--- src/rtl/tappy_scancode.sv ---
// ---------------------------------------------------------------------------
// tappy_scancode
//   Sits behind the tappy PS/2 receiver. It takes tappy's word/done byte
//   stream and folds the Set-2 prefixes (E0 = extended, F0 = break) into one
//   key event per key action. Events are queued in a small FIFO that the
//   consumer reads through a valid/ready port. When the FIFO is close to full,
//   inhibit is raised so tappy holds the PS/2 device off.
//
//   Optional build macro: TAPPY_PAUSE_SEQ_EN
//     defined   : the 8-byte Pause sequence E1 14 77 E1 F0 14 F0 77 (started
//                 from IDLE) becomes one event {ext=1, rel=0, code=0x77}.
//     undefined : E1 is an ordinary scancode and no pause states exist.
//
// Ports
//   sysclk    in   system clock (same clock as tappy)
//   reset     in   asynchronous, active-high reset
//   word[7:0] in   received byte, valid only while done=1
//   done      in   one-cycle strobe: word holds a new byte
//   inhibit   out  backpressure to tappy (registered occupancy threshold)
//   ev_code   out  scancode at the FIFO head
//   ev_ext    out  head event had the E0 prefix
//   ev_rel    out  head event had the F0 prefix (key release)
//   ev_valid  out  FIFO non-empty
//   ev_ready  in   consumer takes the head when ev_valid & ev_ready
//   err_drop  out  sticky: an event was lost because the FIFO was full
//   err_ovr   out  sticky: device sent an overrun code (0x00 or 0xFF)
//   err_clr   in   synchronous clear of both sticky flags (a set wins)
// ---------------------------------------------------------------------------
module tappy_scancode #(
  parameter int DEPTH    = 8,
  parameter int HEADROOM = 2,
  parameter int TIMEOUT  = 1024
) (
  input  logic       sysclk,
  input  logic       reset,
  input  logic [7:0] word,
  input  logic       done,
  output logic       inhibit,
  output logic [7:0] ev_code,
  output logic       ev_ext,
  output logic       ev_rel,
  output logic       ev_valid,
  input  logic       ev_ready,
  output logic       err_drop,
  output logic       err_ovr,
  input  logic       err_clr
);

  localparam int AW  = $clog2(DEPTH);
  localparam int CW  = AW + 1;
  localparam int TW  = $clog2(TIMEOUT);
  localparam int THR = DEPTH - HEADROOM;

  typedef enum logic [3:0] {
    S_IDLE,
    S_EXT,
    S_BRK,
    S_EXTBRK
`ifdef TAPPY_PAUSE_SEQ_EN
    ,
    S_P1,   // seen E1
    S_P2,   // seen E1 14
    S_P3,   // seen E1 14 77
    S_P4,   // seen E1 14 77 E1
    S_P5,   // seen ... F0
    S_P6,   // seen ... F0 14
    S_P7    // seen ... F0 14 F0
`endif
  } state_t;

  // ---------------------------------------------------------------------
  // Decoder state
  // ---------------------------------------------------------------------
  state_t          r_state;
  logic [TW-1:0]   r_tmo;
  logic            r_push;       // event decoded last cycle, written to FIFO this edge
  logic [9:0]      r_push_ev;    // {ext, rel, code}
  logic            r_err_ovr;
  logic            r_err_drop;
  logic            r_inhibit;

  // Next-state decode
  state_t          w_nxt;
  logic            w_emit;
  logic            w_ext;
  logic            w_rel;
  logic            w_ovr;
  logic            w_reproc;     // examine this byte with IDLE rules
  logic            w_is_ovr;
  logic            w_tmo_hit;

  // FIFO
  logic [9:0]      r_mem [DEPTH];
  logic [AW-1:0]   r_wr;
  logic [AW-1:0]   r_rd;
  logic [CW-1:0]   r_count;
  logic            w_pop;
  logic            w_push_ok;
  logic [9:0]      w_head;

  assign w_is_ovr  = (word == 8'h00) || (word == 8'hFF);
  assign w_tmo_hit = (r_state != S_IDLE) && (r_tmo == TW'(TIMEOUT - 1));

  always_comb begin
    w_nxt    = r_state;
    w_emit   = 1'b0;
    w_ext    = 1'b0;
    w_rel    = 1'b0;
    w_ovr    = 1'b0;
    w_reproc = 1'b0;
    if (done) begin
      case (r_state)
        S_IDLE: w_reproc = 1'b1;
        S_EXT: begin
          if (word == 8'hF0)      w_nxt = S_EXTBRK;
          else if (word == 8'hE0) w_nxt = S_EXT;
          else if (w_is_ovr) begin
            w_ovr = 1'b1;
            w_nxt = S_IDLE;
          end else begin
            w_emit = 1'b1;
            w_ext  = 1'b1;
            w_nxt  = S_IDLE;
          end
        end
        S_BRK: begin
          if ((word == 8'hE0) || (word == 8'hF0)) w_nxt = S_BRK;
          else if (w_is_ovr) begin
            w_ovr = 1'b1;
            w_nxt = S_IDLE;
          end else begin
            w_emit = 1'b1;
            w_rel  = 1'b1;
            w_nxt  = S_IDLE;
          end
        end
        S_EXTBRK: begin
          if ((word == 8'hE0) || (word == 8'hF0)) w_nxt = S_EXTBRK;
          else if (w_is_ovr) begin
            w_ovr = 1'b1;
            w_nxt = S_IDLE;
          end else begin
            w_emit = 1'b1;
            w_ext  = 1'b1;
            w_rel  = 1'b1;
            w_nxt  = S_IDLE;
          end
        end
`ifdef TAPPY_PAUSE_SEQ_EN
        // Any mismatch abandons the sequence and the offending byte is
        // decoded again as though it arrived in IDLE.
        S_P1: if (word == 8'h14) w_nxt = S_P2; else w_reproc = 1'b1;
        S_P2: if (word == 8'h77) w_nxt = S_P3; else w_reproc = 1'b1;
        S_P3: if (word == 8'hE1) w_nxt = S_P4; else w_reproc = 1'b1;
        S_P4: if (word == 8'hF0) w_nxt = S_P5; else w_reproc = 1'b1;
        S_P5: if (word == 8'h14) w_nxt = S_P6; else w_reproc = 1'b1;
        S_P6: if (word == 8'hF0) w_nxt = S_P7; else w_reproc = 1'b1;
        S_P7: begin
          if (word == 8'h77) begin
            w_emit = 1'b1;
            w_ext  = 1'b1;
            w_nxt  = S_IDLE;
          end else begin
            w_reproc = 1'b1;
          end
        end
`endif
        default: w_nxt = S_IDLE;
      endcase

      if (w_reproc) begin
        w_nxt = S_IDLE;
        if (word == 8'hE0)      w_nxt = S_EXT;
        else if (word == 8'hF0) w_nxt = S_BRK;
`ifdef TAPPY_PAUSE_SEQ_EN
        else if (word == 8'hE1) w_nxt = S_P1;
`endif
        else if (w_is_ovr)      w_ovr  = 1'b1;
        else                    w_emit = 1'b1;
      end
    end else if (w_tmo_hit) begin
      // Stale prefix: drop it silently.
      w_nxt = S_IDLE;
    end
  end

  // Decoder registers. The event is staged in r_push so it lands in the FIFO
  // one edge after the done cycle.
  always_ff @(posedge sysclk or posedge reset) begin
    if (reset) begin
      r_state   <= S_IDLE;
      r_tmo     <= '0;
      r_push    <= 1'b0;
      r_push_ev <= '0;
      r_err_ovr <= 1'b0;
    end else begin
      r_state   <= w_nxt;
      r_push    <= w_emit;
      r_push_ev <= {w_ext, w_rel, word};
      if (done || (r_state == S_IDLE) || w_tmo_hit) r_tmo <= '0;
      else                                          r_tmo <= r_tmo + 1'b1;
      if (w_ovr)        r_err_ovr <= 1'b1;
      else if (err_clr) r_err_ovr <= 1'b0;
    end
  end

  // ---------------------------------------------------------------------
  // Event FIFO
  // ---------------------------------------------------------------------
  assign ev_valid  = (r_count != '0);
  assign w_pop     = ev_valid & ev_ready;
  // A full FIFO still takes a push when the head leaves in the same cycle.
  assign w_push_ok = r_push && ((r_count < CW'(DEPTH)) || w_pop);
  assign w_head    = r_mem[r_rd];

  always_ff @(posedge sysclk or posedge reset) begin
    if (reset) begin
      for (int i = 0; i < DEPTH; i++) r_mem[i] <= '0;
      r_wr       <= '0;
      r_rd       <= '0;
      r_count    <= '0;
      r_err_drop <= 1'b0;
      r_inhibit  <= 1'b0;
    end else begin
      if (w_push_ok) begin
        r_mem[r_wr] <= r_push_ev;
        r_wr        <= r_wr + 1'b1;
      end
      if (w_pop) r_rd <= r_rd + 1'b1;
      case ({w_push_ok, w_pop})
        2'b10:   r_count <= r_count + 1'b1;
        2'b01:   r_count <= r_count - 1'b1;
        default: r_count <= r_count;
      endcase
      if (r_push && !w_push_ok) r_err_drop <= 1'b1;
      else if (err_clr)         r_err_drop <= 1'b0;
      r_inhibit <= (r_count >= CW'(THR));
    end
  end

  assign ev_ext   = w_head[9];
  assign ev_rel   = w_head[8];
  assign ev_code  = w_head[7:0];
  assign inhibit  = r_inhibit;
  assign err_drop = r_err_drop;
  assign err_ovr  = r_err_ovr;

endmodule

--- config.mk ---
export PLATFORM = ihp-sg13g2
export DESIGN_NAME = tappy_scancode
export DESIGN_NICKNAME = d
export VERILOG_FILES = /design/src/rtl/tappy_scancode.sv
export SDC_FILE = /design/constraint.sdc
export NUM_CORES = 1
export LEC_CHECK = 0
export ABC_AREA = 1
export BUFFER_PORTS_ARGS = -buffer_cell sg13g2_buf_2
export CAP_MARGIN = 5
export CORE_ASPECT_RATIO = 0.6
export CORE_MARGIN = 20
export CORE_UTILIZATION = 35
export CTS_CLUSTER_DIAMETER = 50
export DETAILED_ROUTE_END_ITERATION = 16
export GPL_ROUTABILITY_DRIVEN = 0
export PLACE_DENSITY_LB_ADDON = 0.15
export SLEW_MARGIN = 10
export SYNTH_ARGS = -nofsm -noshare
export SYNTH_HDL_FRONTEND = slang
export SYNTH_SLANG_ARGS = --single-unit
--- constraint.sdc ---
create_clock -name sysclk -period 3.8 [get_ports sysclk]
set_input_delay 1.14 -clock sysclk [delete_from_list [all_inputs] [get_ports sysclk]]
set_output_delay 1.14 -clock sysclk [all_outputs]
set_load 0.02 [all_outputs]
# == After elaboration in Yosys (flattened, before gate mapping) ==
# Cells that the tools add are included.
# totals
in_bits,13
elab_cells,108
reg_bits,118
output_inout_bits,14
# op_classes
addsub,5
bitwise,3
reduce_logical,20
mux,47
n_lt_le_gt_ge,5
n_eq_ne,10
# op_table
operator,count
$bwmux W80,1
$mux W10,4
$bmux W10 S3,1
$demux W10 S3,1
$mux W1,27
$eq A8 B8 Y1 const B,3
$pmux W4 S4,1
$mux W4,3
$add A10 B1 Y10 const B,1
$eq A10 B10 Y1 const B,1
$mux W2,5
$eq A4 B2 Y1 const B,2
$ge A4 B4 Y1 const B,2
$logic_not A8 Y1,1
$not A3 Y4,2
$pmux W4 S2,1
$reduce_bool A2 Y1,4
$reduce_bool A4 Y1,2
$add A3 B1 Y3 const B,2
$pmux W1 S2,3
$logic_or A1 B1 Y1,5
$add A4 B1 Y4 const B,1
$eq A4 B1 Y1 const B,1
$ge A4 B3 Y1 const B,1
12 further kinds,15

# == Logic depth before layout (Yosys ltp) ==
# Gate-level depths: netlist (run 1).
# logic_depth
depth_word,12
mapped_depth,9
depth_no_buf,9

# == Worst setup path before layout (run 1) ==
# Ideal clock, no wire load.
# synth_timing
kind,register -> output
startpoint,reg r_rd[0]
endpoint,out ev_code[4]
path_slack_ps,1729
stages_incl_launch_ff,6
path_buffers,2
arrival_time_ps,931
required_time_ps,2660
cell_sequence,dfrbpq_1 -> buf_1 -> buf_1 -> mux2_1 -> a221oi_1 -> a21oi_1
# synth_between
elab_chain_cells,4
# synth_lines
element,line,source
"start, declared",95,logic [AW-1:0] r_rd;
"start signal, assigned",229,if (w_pop) r_rd <= r_rd + 1'b1;
$not A3 Y4 (not written as such),214,assign w_head = r_mem[r_rd];
$bmux W10 S3,214,
$mux W10 (not written as such) (2 in series),214,
"end, declared",39,"output logic [7:0] ev_code,"
# Every way passes these cells. The select of a mux whose other input is x is not followed.

# == Final worst setup path (run 1) ==
# layout_timing
startpoint,reg r_rd[0]
endpoint,out ev_code[3]
# Same word-level chain as after synthesis.

==> results of run 1 <==
[per-stage QoR]
step	util, %	hold WS, ns	instances	power, mW	setup WS [ns]
finish	44.3	0.287	636	4.94	0.981
global route	44.3	0.299	636	5.15	0.858
CTS	44.3	0.289	636	4.97	0.963
detailed placement	38.1	0.281	575	3.21	1.35
global placement	38.1	0.276	575	3.21	1.35
floorplan	-	0.266	525	2.89	0.463
[state kept, by name (all words and copies together), names as in the netlist]
register,cells
r_count,4
r_rd,3
r_wr,3
r_mem,80
inhibit,1
r_tmo,10
r_push_ev,10
r_push,1
err_ovr,1
err_drop,1
r_state,2
[cells in the final DEF (no fill, tap or decap), types with 16 or more instances in the layout]
cell type          n
sg13g2_a221oi_1   16
sg13g2_buf_1      52
sg13g2_buf_16     16
sg13g2_buf_2      26
sg13g2_buf_8      33
sg13g2_dfrbpq_1  116
sg13g2_inv_1      56
sg13g2_nand2_1   106
sg13g2_nor2_1     21
sg13g2_o21ai_1    98
[logic make-up after synthesis]
family                    Yosys count  share of synthesized area [%]
buffers and inverters              72                           4.95
AOI/OAI and AO/OA                 144                           15.4
DFF                               116                           61.1
muxes                              10                           1.95
and+or+nand+nor                   168                           14.3
xor gates and xnor gates           15                           2.34
[final cells by class]
class	count	area [um^2]
Clock buffer	49	1500
Clock inverter	12	65.3
Fill cell	1507	14200
Inverter	44	240
Multi-Input combinational cell	337	3160
Sequential cell	116	5680
Timing Repair Buffer	78	613
[where the power goes]
group	internal [mW]	total, mW	switching, mW
combinational	0.342	0.896	0.554
sequential	2.16	2.30	0.137
clock	1.25	1.75	0.491
total	3.76	4.94	1.18
[path summary, 6_finish.rpt]
path                               to  slack (ns)  cells past startpoint
max                        ev_code[3]        0.98                      7
min                          r_mem[5]        0.29                      2
max reg2reg                  r_mem[0]        2.36                      8
min reg2reg                  r_mem[5]        0.29                      2
max in group asynchronous   r_mem[72]        1.93                      5
min in group asynchronous   r_mem[68]        1.11                      2
[routing by layer]
layer / track usage, % / wire length [um] / share of wire (%) / vias up
Metal1: - / - / - / 2074
Metal4: 0 / 257 / 1.4 / 0
Metal5: 0 / 0 / 0 / -
Metal2: 12.2 / 8220 / 43 / 1855
Metal3: 12.4 / 10500 / 55 / 37
[worst max-delay path, stage by stage (launching register included)]
cell and delay (ns):
sg13g2_dfrbpq_1 0.19, sg13g2_buf_1 0.16, sg13g2_nor2_1 0.35, sg13g2_buf_1 0.24, sg13g2_a21o_1 0.14, sg13g2_a221oi_1 0.05, sg13g2_a21oi_1 0.09, sg13g2_buf_2 0.11
==> run summary, run 1 <==
Entering global routing, the biggest net connects 17 pins. The flip-flop and latch count after synthesis came out at 116. The core area is 25400 um^2. Summed over all instances, the cell type with the most area after synthesis is sg13g2_dfrbpq_1.

The cell row count came out at 32. In this run the worst hold path is classified as flop to flop. The shortest period the worst path allows is 2.82 ns. Data on the critical path is required at its endpoint by 2.66 ns. The setup TNS is 0 ns. The remaining design rule violation count came out at 0. The clock passes through at most 3 buffers.

The flow ran to the end, but the final reports show violations. The number of nets handed over by synthesis was 538. The number of hold buffers added after CTS came out at 0. Yosys attributes the largest share of cell area to sg13g2_dfrbpq_1 (61%), sg13g2_o21ai_1 (9.6%), sg13g2_nand2_1 (8.3%). The die covers 41700 um^2.

The layout overhead on the synthesized area is 21.1%. Measured against its own limit, the worst slew margin works out to 84.6%. The checks that failed: max-fanout violations. The number of unique standard cell types used by synthesis is 27.

The commonest cells after synthesis are sg13g2_dfrbpq_1 (116), sg13g2_nand2_1 (106), sg13g2_o21ai_1 (98), sg13g2_inv_1 (44), sg13g2_buf_1 (26). The number of violations of the max-capacitance limit came out at 0. The first-pass GRT wire length is 29400 um. The number of setup buffers added after CTS came out at 0. The number of global-route vias before repair came to 4272. The startpoint class of the critical path is a flop. Measured along the x axis, the die boundary spans 251 um. Among all flip-flop cells after synthesis, the most frequent one is sg13g2_dfrbpq_1. The total of buffers placed on input and output ports is 26. Global routing finished with a remaining overflow of 0. In this run the count of I/O pins placed on the die edge is 27.

The final route contains 3966 vias. The first-pass iteration count of the detailed router is 4. For this run, the number of Yosys warnings is 1. The clock sink total came out at 116. The leakage power summed over all cells came out at 960 nW. The clock tree root buffer cell is sg13g2_buf_8. The initial detailed-routing violation count is 139. The sum of net half-perimeters after detailed placement came out at 14100 um. The cell area after synthesis is 9310 um^2. After detailed routing, the total wire length is 18900 um. The critical path in this run is classified as flop to primary output. Static timing analysis puts the maximum clock frequency at 0.355 GHz.

The average wire per standard cell is 29.8 um. The per-instance average area after synthesis is 17.7 um^2. The final critical path takes up 74.2% of the cycle. Data on the critical path arrives at its endpoint at 1.68 ns. Buffers inserted during clock tree synthesis total 49. Once the floorplan was initialized, standard cells occupied 36.6% of the core. The number of max-fanout violations in the final report is 1.

The detail route stage leaves a number of antenna-violating nets equal to 0. The kind of capture point of the worst setup path is a primary output. Of the cells placed in the final design, the portion with a size suffix greater than 1 is 12.9%. Synthesis handed over a netlist of 525 instances. Along the worst path, the maximum fanout reaches 8. The number of slew-limit violations in the final report was 0. The slew at the pin closest to its max-slew limit came out at 0.387 ns. The portion of synthesized cell area occupied by the leading cell type is 61.1%. The cell area reported after detailed placement is 9700 um^2. The cell with the most instances after synthesis is sg13g2_dfrbpq_1. Setup repair after global routing left no endpoint under its margin. The fraction of the yosys area taken by sequential cells is 61.1%. The start point of the worst hold path is r_mem[5]. The initial antenna violation count came out at 0.

The number of resized instances in the post-cts repair step came out at 0. The number of H-tree levels is 5. The total number of nets in the final design came out at 639. Setup violations remaining at the end of the flow were counted as 0. In this run the worst setup path begins at r_rd[0]. In the routed layout, each cell is associated on average with a via count of 6.24. Tap insertion was completed with 0 tapcells. The final worst clock skew came out at 0.00574 ns. The die boundary height came out at 166 um.

The clock reaches the later pin of the worst-skew pair after 0.36 ns. TritonCTS built the clock tree. The peak supply drop is 5.21 mV. The clock input transition at the sequential cells of the worst setup and hold paths is 0.02 ns. The worst register-to-register path begins at r_push. In the global route stage, overall resource usage came out at 6.18%. Once layout is done, the placed cells without fillers occupy 11300 um^2. The final hold violation count is 0. The antenna cell count is 0. Power spread over the standard cell area amounts to 438 nW/um^2.
(Power assumes the default switching activity.)
==> inputs of run 2 (changes only) <==
--- a/config.mk
+++ b/config.mk
@@ -5,7 +5,7 @@
 export SDC_FILE = /design/constraint.sdc
 export NUM_CORES = 1
 export LEC_CHECK = 0
-export ABC_AREA = 1
+export ABC_AREA = 0
 export BUFFER_PORTS_ARGS = -buffer_cell sg13g2_buf_2
 export CAP_MARGIN = 5
 export CORE_ASPECT_RATIO = 0.6
==> constraint.sdc (replaced) <==
create_clock -name sysclk -period 2.3 [get_ports sysclk]
set_input_delay 0.69 -clock sysclk [delete_from_list [all_inputs] [get_ports sysclk]]
set_output_delay 0.69 -clock sysclk [all_outputs]
set_load 0.02 [all_outputs]
==> run 2 against run 1 <==
- the flow still finishes with violations (max-fanout violations)
- sequential power rose by 70%
- cell area rose by 2.0%
- synthesized cell count fell by 27%
- synthesized area rose by 3.6%
- hold slack improved by 0.0019 ns
- combinational power rose by 83%
- register-to-register slack got worse by 1.4 ns
- worst setup slack got worse by 0.85 ns
- routed wire length fell by 11%
- critical path type unchanged
- critical endpoint is now ev_code[0]
==> run summary, run 2 <==
The flow ran to the end, but the final reports show violations. The final reports fail on max-fanout violations. The die boundary height is 169 um. Setup repair after global routing left no endpoint under its margin. The number of hold buffers added after CTS came out at 0.

The power per cell area is 735 nW/um^2. The total area inside the core boundary comes to 26700 um^2. The clock tree root buffer cell is sg13g2_buf_8. The average wire per standard cell is 35.2 um.

The final worst clock skew is 0.00418 ns. The biggest area contributor in the post-synthesis netlist is sg13g2_dfrbpq_1. The number of slew-limit violations in the final report is 0. The multiplexer fraction of the synthesized cell area came out at 25.0%. The number of global-route vias before repair is 3639. The routed length on Metal4 is 131 um. The initial detailed-routing violation count is 93. The remaining design rule violation count is 0. The combinational share of power is 19.5%. The slowest stage of the critical path is the sg13g2_dfrbpq_1 cell. The layout overhead on the synthesized area came out at 19.2%.

Derived from the worst setup path, the maximum achievable clock frequency is 0.462 GHz. The number of resized instances in the post-cts repair step is 0. The number of tap cells inserted is 0. The largest family of logic cells by synthesized area is multiplexers. The cell-internal power is 6.71 mW.

The number of max-fanout violations in the final report was 1. The cell with the most instances after synthesis is sg13g2_dfrbpq_1. The overall power is 8.44 mW. The initial antenna violation count is 0. Clock tree synthesis found a total of 116 sinks. The sum of net half-perimeters after detailed placement came out at 11800 um. Clock latency on the worst-skew pair, taken at its later pin, is 0.36 ns.

TritonCTS built the clock tree. The global route total overflow came out at 0. The length of routed Metal3 wiring came out at 8660 um. The headroom to the max-slew limit came out at 84.8%. The count of buffering cells on the critical path with inverters included came out at 2.

The delay of the slowest critical-path stage came out at 0.40 ns. The count of pins on the block boundary is 27. Across all hold checks on the routed design, the worst slack comes to 0.289 ns. Entering global routing, the biggest net connects 17 pins. Summed over all layers, the routed wires come to 16900 um. Of the cells placed in the final design, the portion with a size suffix greater than 1 is 17.7%. The number of violations of the max-capacitance limit is 0. The detail route stage leaves a number of antenna-violating nets equal to 0. The detailed-route via count is 3187. Data on the critical path arrives at its endpoint at 1.48 ns. STA classifies the critical path startpoint as a flop.

Setup violations remaining at the end of the flow were counted as 0. Of the synthesized area, sequential elements account for 58.9%. The number of warnings printed during yosys synthesis is 1. The peak supply drop came out at 5.41 mV.

The clock passes through at most 3 buffers. The post-synthesis net count came out at 395. The XOR/XNOR share of the synthesized area is 2.41%.

In this run the worst path has a maximum fanout of 7. The register bank with the most flops is r_mem. In the routed layout, each cell is associated on average with a via count of 6.64. Counting instances in the post-synthesis netlist gives the leading cell types as sg13g2_dfrbpq_1 (116), sg13g2_mux2_1 (91), sg13g2_nor2_1 (21), sg13g2_mux4_1 (20), sg13g2_buf_1 (19). The fraction of the mapped netlist area in compound gates is 1.67%. The total of buffers placed on input and output ports is 26. The cell area after synthesis came out at 9640 um^2. The total number of nets in the final design came out at 483.

The switching power as a share of total power is 20.5%. For the pin with the worst max-slew slack, the measured transition is 0.382 ns. The critical path data required time came out at 1.61 ns. The clock network power share came out at 34.2%. 0 antenna diodes ended up in the layout. For this run, the total global-route usage over all layers was measured as 5.46%. The portion of synthesized cell area occupied by the leading cell type came out at 58.9%. For this design the total switching power over the nets is 1.73 mW.

The first-pass iteration count of the detailed router came out at 4. After detailed routing, the wire length on Metal2 is 8090 um. The number of flip-flops under the largest register name came out at 80. For the final routed database, the setup TNS stands at 0 ns. The critical path goes through buf_4 > mux4_1 > mux2_1 > buf_2. The number of non-filler instances in the completed layout came out at 480. The per-instance average area after synthesis is 25.2 um^2. After floorplanning, the core was divided into 33 placement rows. The final hold violation count is 0. Synthesis inferred 116 register bits. The post-route clock period utilization is 94.2%. The leakage power summed over all cells is 1040 nW. The sequential cell fraction of total power is 46.3%.

STA classifies the critical path endpoint as a primary output. The smallest clock period supported by the final layout is computed as 2.17 ns. The largest registers in the layout are r_mem: 80 flops, r_push_ev: 10 flops, r_tmo: 10 flops.

The number of unique standard cell types used by synthesis is 28. The first-pass GRT wire length is 26200 um. The floorplan die area came out at 42900 um^2. The library cell used most frequently in the layout, excluding fill and tap cells, is sg13g2_dfrbpq_1. The starting utilization of the core area is 36.1%.

The gate count of the mapped netlist came out at 382. The number of H-tree levels came out at 5. The chip width came out at 254 um.

The post-route core utilization is 43.0%. The cell type group with the largest total delay on the critical path is flip-flops. Summing the areas of all and, or, nand and nor instances in the mapped netlist gives 7.43% of the synthesized area. The number of clock buffers inserted by TritonCTS came out at 49. Ranked by total cell area, the synthesized netlist is headed by sg13g2_dfrbpq_1 (59%), sg13g2_mux2_1 (17%), sg13g2_mux4_1 (7.9%). In this run the worst hold path is classified as flop to flop. In the layout the commonest cells are sg13g2_dfrbpq_1 (116), sg13g2_mux2_1 (91), sg13g2_buf_1 (38). The critical path in this run is classified as flop to primary output. For this run, the leading register cell type out of synthesis is sg13g2_dfrbpq_1. Once the clock tree was built, the setup fixing pass inserted 0 buffers. The placed cell count came out at 419.

The clock input transition at the sequential cells of the worst setup and hold paths is 0.02 ns.
[run 2: cell count changes in the layout (fill, tap and decap cells not counted), sizes merged, moves of 6 or more]
cell,before,now
nand2,108,7
o21ai,98,9
mux2,10,91
inv,56,23
mux4,0,20
a221oi,16,1
a22oi,10,1
a21o,7,0
a21oi,13,6
buf,127,121
nor2b,6,0
[run 2: kinds of logic after synthesis]
group	Yosys count
and+or+nand+nor	76
muxes	111
DFF	116
AOI/OAI and AO/OA	17
xor gates and xnor gates	16
buffers and inverters	46
[run 2: cell type report]
cell class / count / area [um^2]
Inverter: 11 / 61.7
Timing Repair Buffer: 72 / 653
Clock inverter: 12 / 65.3
Clock buffer: 49 / 1500
Multi-Input combinational cell: 220 / 3520
Fill cell: 1525 / 15200
Sequential cell: 116 / 5680
[run 2: metal layers]
metal	global-route usage, %	up-vias	part of all wire (%)
Metal1	-	1668	-
Metal2	12.0	1498	48
Metal3	9.98	21	51
Metal4	0	0	0.78
Metal5	0	-	0
[run 2: metrics by stage]
stage	setup WS (ns)	area, um^2
4_1_cts	0.111	11500
3_3_place_gp	0.457	9920
5_1_grt	0.0636	11500
6_report	0.134	11500
3_5_place_dp	0.441	9920
2_1_floorplan	0.385	9640
[run 2: final timing paths]
| path | startpoint | endpoint | slack (ns) | cells past startpoint |
|---|---|---|---|---|
| worst min-delay path | err_ovr | err_ovr | 0.29 | 2 |
| min in group asynchronous | reset | r_mem[56] | 0.74 | 3 |
| worst min register to register | err_ovr | err_ovr | 0.29 | 2 |
| worst max register to register | r_count[3] | r_mem[26] | 0.91 | 6 |
| worst max-delay path | r_rd[0] | ev_code[0] | 0.13 | 4 |
| max in group asynchronous | reset | r_mem[23] | 1.15 | 4 |
[run 2: power by group through the flow]
stage,sequential [mW],clock (mW),combinational [mW]
after floorplan,3.75,0,1.35
after global placement,3.93,0,1.65
after detailed placement,3.93,0,1.66
after CTS,3.92,2.92,1.67
after global routing,3.96,3.01,1.77
final,3.91,2.89,1.64
[run 2: worst reg2reg max path, delay by kind of cell (launching register included)]
kind / cells / stage delay (ns)
muxes: 1 / 0.15
DFF: 1 / 0.17
buffers and inverters: 2 / 0.36
and+or+nand+nor: 3 / 0.60
==> inputs of run 3 (changes only) <==
==> constraint.sdc (replaced) <==
create_clock -name sysclk -period 2.3 [get_ports sysclk]
set_input_delay 0.69 -clock sysclk [delete_from_list [all_inputs] [get_ports sysclk]]
set_output_delay 0.69 -clock sysclk [all_outputs]
set_load 0.005 [all_outputs]
==> run 3 against run 2 <==
- the run still ends with max-fanout violations unresolved
- hold slack worse by 0.0013 ns
- via count down 0.60%
- sequential power about the same
- flip-flop and latch count unchanged
- clock-buffer cell count unchanged
- worst setup slack better by 0.039 ns
- non-clock buffer count up 4
- cell area down 0.36%
- fmax up 1.9%
- critical path depth unchanged
- clock power about the same
- global-route usage down 0.11 points
- largest power group unchanged
==> run summary, run 3 (same netlist as run 2, synthesis figures left out) <==
The flow ran to the end, but the final reports show violations. The checks that failed: max-fanout violations. Walking the worst path, the cells encountered are buf_2 > mux4_1 > mux2_1 > buf_2. STA classifies the critical path endpoint as a primary output. The Metal3 capacity usage during global routing is 10.0%.

The later pin in the worst-skew pair is clocked with a latency of 0.36 ns. The depth of the worst hold-timing path came out at 2. The total number of nets in the final design is 487. The min-delay analysis places its worst path in the category flop to flop. The clock tree root buffer cell is sg13g2_buf_8. The die covers 42900 um^2. The core area came out at 26700 um^2. In the final layout, the registers with the most flip-flops are r_mem: 80 flops, r_push_ev: 10 flops, r_tmo: 10 flops. Across the routed clock network, the largest skew measured is 0.00425 ns.

Across the run, the number of max-cap violations was 0. In the layout the commonest cells are sg13g2_dfrbpq_1 (116), sg13g2_mux2_1 (91), sg13g2_buf_1 (46). In this run the critical register-to-register path is launched from r_count[3].

The initial antenna violation count came out at 0. The number of max-fanout violations in the final report is 1. The highest attainable clock frequency came out at 0.470 GHz.

The post-route clock period utilization is 92.5%. The layout filler cell count is 1503. By startpoint and endpoint, the worst setup path is classified as flop to primary output. The library cell used most frequently in the layout, excluding fill and tap cells, is sg13g2_dfrbpq_1. The number of resized instances in the post-cts repair step came out at 0. The first global-routing pass estimated 26100 um of wire.

Dividing the detail-routed via count by the number of cells gives 6.55. From synthesis to final layout, the design area changed by 18.8%. The cell occurring most often along the worst timing path is sg13g2_buf_2. The chip width is 254 um. The total of buffers placed on input and output ports came out at 26.

The die boundary height is 169 um. The number of flip-flops under the largest register name came out at 80. The detailed-route via count came out at 3168.

In this run the worst path has a maximum fanout of 7. The headroom to the max-slew limit came out at 86.7%. TritonCTS built the clock tree.

The overall power came out at 8.27 mW. For this run, global-route usage on Metal4 was measured as 0%. The start point of the worst hold path is err_ovr. STA classifies the critical path startpoint as a flop. The number of clock buffers inserted by TritonCTS came out at 49. The final hold violation count is 0. The first-pass iteration count of the detailed router is 4. The number of failing setup endpoints in the final timing report is 0. The global route total overflow is 0. The number of tap cells inserted came out at 0.

For this block, the initial DRC count from the detailed router was 143. The number of H-tree levels came out at 5. The number of global-route vias before repair is 3651. Hold repair after CTS inserted 0 buffers.

The register-to-register path setup slack came out at 0.93 ns. The starting utilization of the core area came out at 36.1%. The slew at the pin closest to its max-slew limit is 0.333 ns. The worst hold path terminates at err_ovr. Global routing used 11.5% of the available Metal2 tracks. The clock passes through at most 3 buffers. The fraction of layout cells with a size suffix above 1 came out at 16.7%. 27 I/O pins were placed. The final layout contains routed wiring with a total length of 16500 um.

The critical path data required time is 1.61 ns. The end of the worst register-to-register path is r_mem[5]. The delay of the slowest critical-path stage is 0.34 ns. The slowest stage of the critical path is the sg13g2_dfrbpq_1 cell. The number of slew-limit violations in the final report was 0. For this design, the sink count on the clock tree is 116. For this run, design rule violations remaining after detail routing come to 0. The leakage power summed over all cells is 1050 nW.

The power per cell area is 722 nW/um^2. The setup TNS is 0 ns. For this run, the share of the core covered by cells in the final layout is 42.9%. The final antenna-violating net count is 0. In the global route stage, overall resource usage came out at 5.35%. The post-place setup slack came out at 0.465 ns. The sum of net half-perimeters after detailed placement came out at 11800 um. The number of setup buffers added after CTS came out at 0. The antenna cell count is 0. The peak supply drop came out at 13.7 mV. The arrival time at the worst endpoint is 1.44 ns.

The shortest period the worst path allows is 2.13 ns. The clock input transition at the sequential cells of the worst setup and hold paths is 0.02 ns. The register with the most flip-flops in the final layout is r_mem. Entering global routing, the biggest net connects 17 pins.

The most heavily used metal layer in global routing is Metal2. The smallest setup slack after layout is 0.173 ns. For the worst flop-to-flop path, the logic depth is 6. The cell row count came out at 33. The average wire per standard cell came out at 34.1 um.

Setup repair after global routing left no endpoint under its margin.
## run 3: how the worst max path moves through the flow
| stage | start | to | cells after the start |
|---|---|---|---|
| finish | r_rd[0] | ev_code[5] | 4 |
| global route | r_rd[0] | ev_code[5] | 4 |
| CTS | r_rd[0] | ev_code[5] | 4 |
| detailed placement | ev_ready | r_mem[4] | 6 |
| global placement | ev_ready | r_mem[54] | 6 |
| floorplan | reset | err_drop | 1 |
## run 3: through the flow
stage | cell area (um^2) | hold slack, ns | instances
floorplan | 9640 | 0.264 | 382
global placement | 9880 | 0.278 | 423
detailed placement | 9880 | 0.282 | 423
CTS | 11400 | 0.289 | 484
global route | 11400 | 0.305 | 484
finish | 11400 | 0.288 | 484
## run 3: per-layer routing
metal,share of wire (%),routed length (um)
Metal2,48,7910
Metal3,52,8530
Metal4,0.26,43
Metal5,0.091,15
## run 3: final cells by class
class                           count  area [um^2]  share of cell area, %
Sequential cell                   116         5680                   49.6
Multi-Input combinational cell    220         3520                   30.8
Clock buffer                       49         1500                   13.1
Timing Repair Buffer               76          611                   5.34
Clock inverter                     12         65.3                  0.571
Inverter                           11         61.7                  0.539
## run 3: where the power goes
group,total (mW),internal (mW),switching (mW)
sequential,3.88,3.59,0.292
clock,2.87,2.07,0.800
combinational,1.51,1.00,0.509
## run 3: worst max-delay path: cells and delay by family, from the launching register on
family | cells | cell delay [ns]
muxes | 2 | 0.40
DFF | 1 | 0.34
buffers and inverters | 2 | 0.33
